`config.mk`:
```
export PLATFORM = ihp-sg13g2
export DESIGN_NAME = color_box_tracker
export DESIGN_NICKNAME = d
export VERILOG_FILES = /design/src/rtl/color_box_tracker.sv
export SDC_FILE = /design/constraint.sdc
export NUM_CORES = 1
export LEC_CHECK = 0
export ABC_AREA = 1
export BUFFER_PORTS_ARGS = -buffer_cell sg13g2_buf_2
export CORE_ASPECT_RATIO = 2
export CORE_UTILIZATION = 50
export CTS_CLUSTER_DIAMETER = 50
export CTS_CLUSTER_SIZE = 7
export DETAILED_ROUTE_END_ITERATION = 12
export PLACE_DENSITY = 0.72
export SYNTH_ARGS = -nofsm -noshare
export SYNTH_HDL_FRONTEND = slang
export SYNTH_SLANG_ARGS = --single-unit
```
`constraint.sdc`:
```
create_clock -name VGA_CLK -period 5.2 [get_ports VGA_CLK]
set_input_delay 0.78 -clock VGA_CLK [delete_from_list [all_inputs] [get_ports VGA_CLK]]
set_output_delay 0.78 -clock VGA_CLK [all_outputs]
set_load 0.02 [all_outputs]
```
`src/rtl/color_box_tracker.sv`:
```
`default_nettype none
// ============================================================================
// Module   : color_box_tracker
// Purpose  : Tracks the bounding box of threshold-matched pixels per frame and
//            overlays the previous frame's box on the VGA stream.
//            Optional macro MATCH_HILITE_EN paints matching pixels white.
// Revision : 1.0 - initial release
// ============================================================================
module color_box_tracker #(
    parameter int          WIDTH      = 640,
    parameter int          HEIGHT     = 480,
    parameter int          MIN_PIXELS = 64,
    parameter logic [23:0] BOX_RGB    = 24'h00FF00
) (
    input  logic       VGA_CLK,
    input  logic       reset,
    input  logic [7:0] iVGA_R,
    input  logic [7:0] iVGA_G,
    input  logic [7:0] iVGA_B,
    input  logic       iVGA_HS,
    input  logic       iVGA_VS,
    input  logic       iVGA_SYNC_N,
    input  logic       iVGA_BLANK_N,
    output logic [7:0] oVGA_R,
    output logic [7:0] oVGA_G,
    output logic [7:0] oVGA_B,
    output logic       oVGA_HS,
    output logic       oVGA_VS,
    output logic       oVGA_SYNC_N,
    output logic       oVGA_BLANK_N,
    input  logic [7:0] R_MIN,
    input  logic [7:0] G_MAX,
    input  logic [7:0] B_MAX,
    output logic [9:0] box_x_min,
    output logic [9:0] box_x_max,
    output logic [9:0] box_y_min,
    output logic [9:0] box_y_max,
    output logic       box_valid,
    output logic [9:0] LEDR
);

    localparam logic [9:0]  c_x_last     = 10'(WIDTH - 1);
    localparam logic [9:0]  c_y_last     = 10'(HEIGHT - 1);
    localparam logic [18:0] c_min_pixels = 19'(MIN_PIXELS);

    typedef enum logic [0:0] {
        WAIT_SYNC = 1'b0,
        ACCUM     = 1'b1
    } state_t;

    state_t      state_q, state_d;
    logic        prev_vs_q, prev_blank_q;
    logic [9:0]  x_q, x_d, y_q, y_d;
    logic [9:0]  acc_xmin_q, acc_xmin_d, acc_xmax_q, acc_xmax_d;
    logic [9:0]  acc_ymin_q, acc_ymin_d, acc_ymax_q, acc_ymax_d;
    logic [18:0] count_q, count_d;
    logic [9:0]  box_x_min_q, box_x_min_d, box_x_max_q, box_x_max_d;
    logic [9:0]  box_y_min_q, box_y_min_d, box_y_max_q, box_y_max_d;
    logic        box_valid_q, box_valid_d;
    logic [9:0]  ledr_q, ledr_d;
    logic [23:0] rgb_q, rgb_d;
    logic [3:0]  sync_q;

    logic match, vs_fall, blank_fall, pub_valid;
    logic in_x, in_y, on_outline;

    assign match      = iVGA_BLANK_N & (iVGA_R >= R_MIN) & (iVGA_G <= G_MAX) & (iVGA_B <= B_MAX);
    assign vs_fall    = prev_vs_q & ~iVGA_VS;
    assign blank_fall = prev_blank_q & ~iVGA_BLANK_N;
    assign pub_valid  = (count_q >= c_min_pixels);

    // Position counters; x saturates so over-long lines stay on the last column
    always_comb begin
        x_d = x_q;
        y_d = y_q;
        if (!iVGA_VS) begin
            x_d = '0;
            y_d = '0;
        end else if (blank_fall) begin
            x_d = '0;
            y_d = (y_q >= c_y_last) ? c_y_last : y_q + 10'd1;
        end else if (iVGA_BLANK_N) begin
            x_d = (x_q >= c_x_last) ? c_x_last : x_q + 10'd1;
        end
    end

    always_comb begin
        state_d     = state_q;
        acc_xmin_d  = acc_xmin_q;
        acc_xmax_d  = acc_xmax_q;
        acc_ymin_d  = acc_ymin_q;
        acc_ymax_d  = acc_ymax_q;
        count_d     = count_q;
        box_x_min_d = box_x_min_q;
        box_x_max_d = box_x_max_q;
        box_y_min_d = box_y_min_q;
        box_y_max_d = box_y_max_q;
        box_valid_d = box_valid_q;
        ledr_d      = ledr_q;
        case (state_q)
            WAIT_SYNC: begin
                if (vs_fall) begin
                    acc_xmin_d = 10'h3FF;
                    acc_ymin_d = 10'h3FF;
                    acc_xmax_d = '0;
                    acc_ymax_d = '0;
                    count_d    = '0;
                    state_d    = ACCUM;
                end
            end
            ACCUM: begin
                // Publish takes priority over a coincident match
                if (vs_fall) begin
                    box_valid_d = pub_valid;
                    ledr_d      = {pub_valid, count_q[18:10]};
                    if (pub_valid) begin
                        box_x_min_d = acc_xmin_q;
                        box_x_max_d = acc_xmax_q;
                        box_y_min_d = acc_ymin_q;
                        box_y_max_d = acc_ymax_q;
                    end
                    acc_xmin_d = 10'h3FF;
                    acc_ymin_d = 10'h3FF;
                    acc_xmax_d = '0;
                    acc_ymax_d = '0;
                    count_d    = '0;
                end else if (match) begin
                    if (x_q < acc_xmin_q) acc_xmin_d = x_q;
                    if (x_q > acc_xmax_q) acc_xmax_d = x_q;
                    if (y_q < acc_ymin_q) acc_ymin_d = y_q;
                    if (y_q > acc_ymax_q) acc_ymax_d = y_q;
                    if (count_q != '1) count_d = count_q + 19'd1;
                end
            end
            default: state_d = WAIT_SYNC;
        endcase
    end

    assign in_x = (x_q >= box_x_min_q) & (x_q <= box_x_max_q);
    assign in_y = (y_q >= box_y_min_q) & (y_q <= box_y_max_q);
    assign on_outline = box_valid_q & iVGA_BLANK_N &
                        ((((x_q == box_x_min_q) | (x_q == box_x_max_q)) & in_y) |
                         (((y_q == box_y_min_q) | (y_q == box_y_max_q)) & in_x));

    always_comb begin
        rgb_d = {iVGA_R, iVGA_G, iVGA_B};
        if (!iVGA_BLANK_N) begin
            rgb_d = '0;
        end else if (on_outline) begin
            rgb_d = BOX_RGB;
        end
`ifdef MATCH_HILITE_EN
        else if (match) begin
            rgb_d = 24'hFFFFFF;
        end
`endif
    end

    always_ff @(posedge VGA_CLK) begin
        if (reset) begin
            state_q      <= WAIT_SYNC;
            prev_vs_q    <= 1'b0;
            prev_blank_q <= 1'b0;
            x_q          <= '0;
            y_q          <= '0;
            acc_xmin_q   <= 10'h3FF;
            acc_ymin_q   <= 10'h3FF;
            acc_xmax_q   <= '0;
            acc_ymax_q   <= '0;
            count_q      <= '0;
            box_x_min_q  <= '0;
            box_x_max_q  <= '0;
            box_y_min_q  <= '0;
            box_y_max_q  <= '0;
            box_valid_q  <= 1'b0;
            ledr_q       <= '0;
            rgb_q        <= '0;
            sync_q       <= '0;
        end else begin
            state_q      <= state_d;
            prev_vs_q    <= iVGA_VS;
            prev_blank_q <= iVGA_BLANK_N;
            x_q          <= x_d;
            y_q          <= y_d;
            acc_xmin_q   <= acc_xmin_d;
            acc_ymin_q   <= acc_ymin_d;
            acc_xmax_q   <= acc_xmax_d;
            acc_ymax_q   <= acc_ymax_d;
            count_q      <= count_d;
            box_x_min_q  <= box_x_min_d;
            box_x_max_q  <= box_x_max_d;
            box_y_min_q  <= box_y_min_d;
            box_y_max_q  <= box_y_max_d;
            box_valid_q  <= box_valid_d;
            ledr_q       <= ledr_d;
            rgb_q        <= rgb_d;
            sync_q       <= {iVGA_HS, iVGA_VS, iVGA_SYNC_N, iVGA_BLANK_N};
        end
    end

    assign {oVGA_R, oVGA_G, oVGA_B} = rgb_q;
    assign {oVGA_HS, oVGA_VS, oVGA_SYNC_N, oVGA_BLANK_N} = sync_q;
    assign box_x_min = box_x_min_q;
    assign box_x_max = box_x_max_q;
    assign box_y_min = box_y_min_q;
    assign box_y_max = box_y_max_q;
    assign box_valid = box_valid_q;
    assign LEDR      = ledr_q;

endmodule
`default_nettype wire
```
Word level (Yosys, flattened, before mapping) --
Index checks and enable logic that the tools add are counted.
Cells by class: add/subtract/negate cells 3, order comparisons 14, equality and inequality tests 12, multiplexer cells 28, bitwise gates (word level) 17, reduce and logical (&&, ||, !) cells 11
Operators with widths (number):
- $mux W10 | 16
- $pmux W10 S2 | 4
- $mux W19 | 4
- $eq A10 B10 Y1 | 4
- $pmux W19 S2 | 1
- $add A10 B1 Y10 const B | 2
- $ge A10 B10 Y1 | 2
- $gt A10 B10 Y1 | 2
- $le A10 B10 Y1 | 2
- $lt A10 B10 Y1 | 2
- $add A19 B1 Y19 const B | 1
- $ge A19 B7 Y1 const B | 1
- $ne A19 B19 Y1 const B | 1
- $ne A3 B1 Y1 const B | 6
- $reduce_and A3 Y1 | 6
- $le A8 B8 Y1 | 2
- $mux W16 | 1
- $and A1 B1 Y1 | 11
- $ge A10 B10 Y1 const B | 1
- $ge A10 B9 Y1 const B | 1
- $ge A8 B8 Y1 | 1
- $reduce_or A3 Y1 | 2
- $reduce_or A2 Y1 | 2
- $not A1 Y1 | 3
- 4 further kinds | 7
Storage, ports and cells: register bits after elaboration 161, output and inout port bits 79, logic and storage cells 104

Depth between registers and ports, before layout --
depth in word-level cells 7, gate-level depth with buffers 19

Least setup slack after synthesis --
Ideal clock, no wire load.
kind input-to-reg, from input port iVGA_G[1], to register count_q[10], data arrival time 1.835 ns, required time 5.082 ns, path slack 3.247 ns, stages 17, buffers on the path 2, path through inv_1 nor2_1 o21ai_1 nand2_1 nand2_1 nand2_1 nand2_1 nand2_1 o21ai_1 nand3_1 a21oi_1 buf_8 inv_1 nor2_1 buf_4 nor2_1 nor2_2
Between the ends: longest elaborated chain between the ends 5
RTL lines:
- start: declaration | RTL line 18 | input logic [7:0] iVGA_G,
- $le A8 B8 Y1 | RTL line 67 | assign match = iVGA_BLANK_N & (iVGA_R >= R_MIN) & (iVGA_G <= G_MAX) & (iVGA_B <= B_MAX);
- $and A1 B1 Y1 (2 in series) | RTL line 67
- $ne A3 B1 Y1 (no line)
- $reduce_and A3 Y1 (no line)
- end signal: assignment | RTL line 189 | count_q <= count_d;
- end: declaration | RTL line 56 | logic [18:0] count_q, count_d;
Every way passes these cells. A chain may end at the register's enable or synchronous reset.

Final worst setup path --
from register count_q[0], to register count_q[9]
Between the ends: longest elaborated chain between the ends 5, elaborated cells between the ends (all ways) 8, classes of those cells 1 x add/sub; 2 x eq/ne; 4 x mux; 1 x reduce/logical
RTL lines:
- $add A19 B1 Y19 | RTL line 132 | if (count_q != '1) count_d = count_q + 19'd1;
- $mux W19 | RTL line 132
- $mux W19 | RTL line 127 | end else if (match) begin
- $mux W19 | RTL line 113 | if (vs_fall) begin
- $pmux W19 S2 | RTL line 100 | case (state_q)
Parallel ways exist; a longest one is shown, timed or not. The select of a mux whose other input is x is not followed.

==> metrics.yaml <==
relSlewSlack_pct: 85.1
violations: "max-fanout violations"
nWellTaps: 0
min_period_ps: 2420
die-area_um2: 45900
path_max_fanout: 7
grt_antenna_before_repair: 1
yosysSeqAreaShare_pct: 48.2
status: "complete, but fails checks"
die_h_um: 286
dp_cells: 1414
netlist_instances: 1133
grt.overflow.total: 0
wire_per_inst_um: 23.5
avgSynthCellArea_um2: 13.9
cts_inserted_buffers: 49
grt_pass1_wl_mm: 53.3
finalPower_mw: 3.20
ant_nets: 0
hold_violations: 0
cp.arrival_ps: 2670
cts.repair.resized: 0
drv_fanout: 1
ys_types: 33
cts_tree: "built"
cts_sinks: 155
cts-htree-levels: 5
clock.fmax_ghz: 0.414
routed_wirelength_mm: 34.4
first_iter_violations: 548
path_clk_slew_ps: 30
clock_path_buffers: 3
coreArea_um2: 31300
pwr_density_cell_nw_per_um2: 165
fin_tns_setup_ps: 0
final_layout_size_suffix_gt1_share_pct: 15.1
cts-root-buf: "buf_8"
grt_max_degree: 17
initial_core_util_pct: 50.4
p_leak_nw: 842
yosys-top-cells-area: "dfrbpq_1 48%, a21oi_1 8.3%, nand2_1 6.5%"
gp_congestion: 0.505
cts_setup_buffers: 0
max-vdd-ir-drop_mv: 4.57
die_x_um: 161
via_count: 8425
nNetsFinal: 1519
clock_skew_ps: 8.73
critPathRequiredTime_ps: 5450
dp_hpwl_mm: 27.3
antenna_cells: 0
port_buffers: 131
drc: 0
ys_warn_count: 1
regArea_um2: 7590
yosysTopAreaCellShare_pct: 48.2
setup_viol: 0
boundaryPins: 133
instances_no_fill: 1468
grt_pass1_vias: 7808
syn_to_final_growth_pct: 23.2
rows: 66
synth_common_cells: "173 x inv_1, 155 x dfrbpq_1, 145 x a21oi_1, 141 x nand2_1, 107 x nor2_1"
max_slew.worst_pin.slew_ps: 373
crit_path_start_kind: "register"
cap_violations: 0
worstSetupPathType: "reg2reg"
synth_most_common_cell: "inv_1"
maxSlewViolCount: 0
firstDrtPassIters: 5
fillers: 1690
hp-class: "reg2reg"
end_kind: "register"
rsz0062_at_grt: "false"
synth_area_leader_cell: "dfrbpq_1"
clkLatencyLatePin_ps: 370
syn_area_um2: 15800
synth_seq_cells: 155
grt_usage_pct: 10.2
finalCritPeriodShare_pct: 46.5
via_per_inst: 5.74
multi_input_area_um2: 6590
synth_ff_type: "dfrbpq_1"
ctsHoldBuffers: 0
## per-stage QoR
step | utilization (%) | worst slack (ps) | cell area (um^2) | hold WS (ps)
3_5_place_dp | 57.3 | 2440 | 17900 | 297
2_1_floorplan | - | 3250 | 16900 | 286
4_1_cts | 62.2 | 2790 | 19400 | 307
6_report | 62.2 | 2780 | 19400 | 308
5_1_grt | 62.2 | 2500 | 19400 | 332
3_3_place_gp | 57.3 | 2480 | 17900 | 296
## cell families after synthesis
| family | synth area share, % |
|---|---|
| XOR/XNOR | 0.921 |
| buffers and inverters | 9.97 |
| AO/OA/AOI/OAI | 18.5 |
| other | 0.0921 |
| flip-flops | 48.2 |
| AND/OR/NAND/NOR | 22.4 |
## critical path, cell delays in order (launching register included)
cell,delay [ps]
dfrbpq_1,210
nand2_2,90
nor3_2,90
nand4_1,230
nor3_2,180
nand3_1,180
nor3_2,130
nand3_1,160
nor3_2,170
nand3_1,310
nand2_2,130
buf_1,250
nand2_2,90
nand2_2,40
nor2_2,30
## layout make-up
class / count / area share, %
Sequential cell: 155 / 39.1
Multi-Input combinational cell: 737 / 33.9
Timing Repair Buffer: 193 / 8.43
Clock buffer: 49 / 7.74
Tie cell: 156 / 5.83
Inverter: 173 / 4.85
Clock inverter: 5 / 0.140
## per-layer routing
layer   share of wire [%]  wire [um]  track usage, %
Metal4                7.2       2470           0.168
Metal2                 57      19500            30.2
Metal5                  0          0               0
Metal3                 36      12500            12.7
## power breakdown
part | internal (mW) | switching [mW] | total (mW)
clock network | 0.914 | 0.412 | 1.33
logic | 0.0705 | 0.124 | 0.194
registers | 1.65 | 0.0233 | 1.68
## placed cells by master (no fill, tap or decap), drive strengths merged, types with 14 or more instances in the layout
master and instances:
nand2b 24, nand3 55, o21ai 99, nor2b 14, nor3 25, a21oi 151
inv 178, dfrbpq 155, nor2 116, tiehi 155, a22oi 49, nand2 161
buf 242
## flip-flops by register name, summed over array words and instances (netlist names), 9 cells and up
signal	count
box_x_min	10
box_x_max	10
acc_xmin_q	10
LEDR	9
acc_xmax_q	10
y_q	9
rgb_q	24
box_y_min	10
x_q	10
acc_ymax_q	9
count_q	19
box_y_max	9
acc_ymin_q	10
## path summary, 6_finish.rpt
path	start	end	slack, ps	cells after the start
setup / recovery	count_q[0]	count_q[9]	2780	14
hold / removal	count_q[2]	count_q[2]	310	2
setup reg to reg	count_q[0]	count_q[9]	2780	14
hold reg to reg	count_q[2]	count_q[2]	310	2
Note: power is estimated with default switching activity, not from simulation.
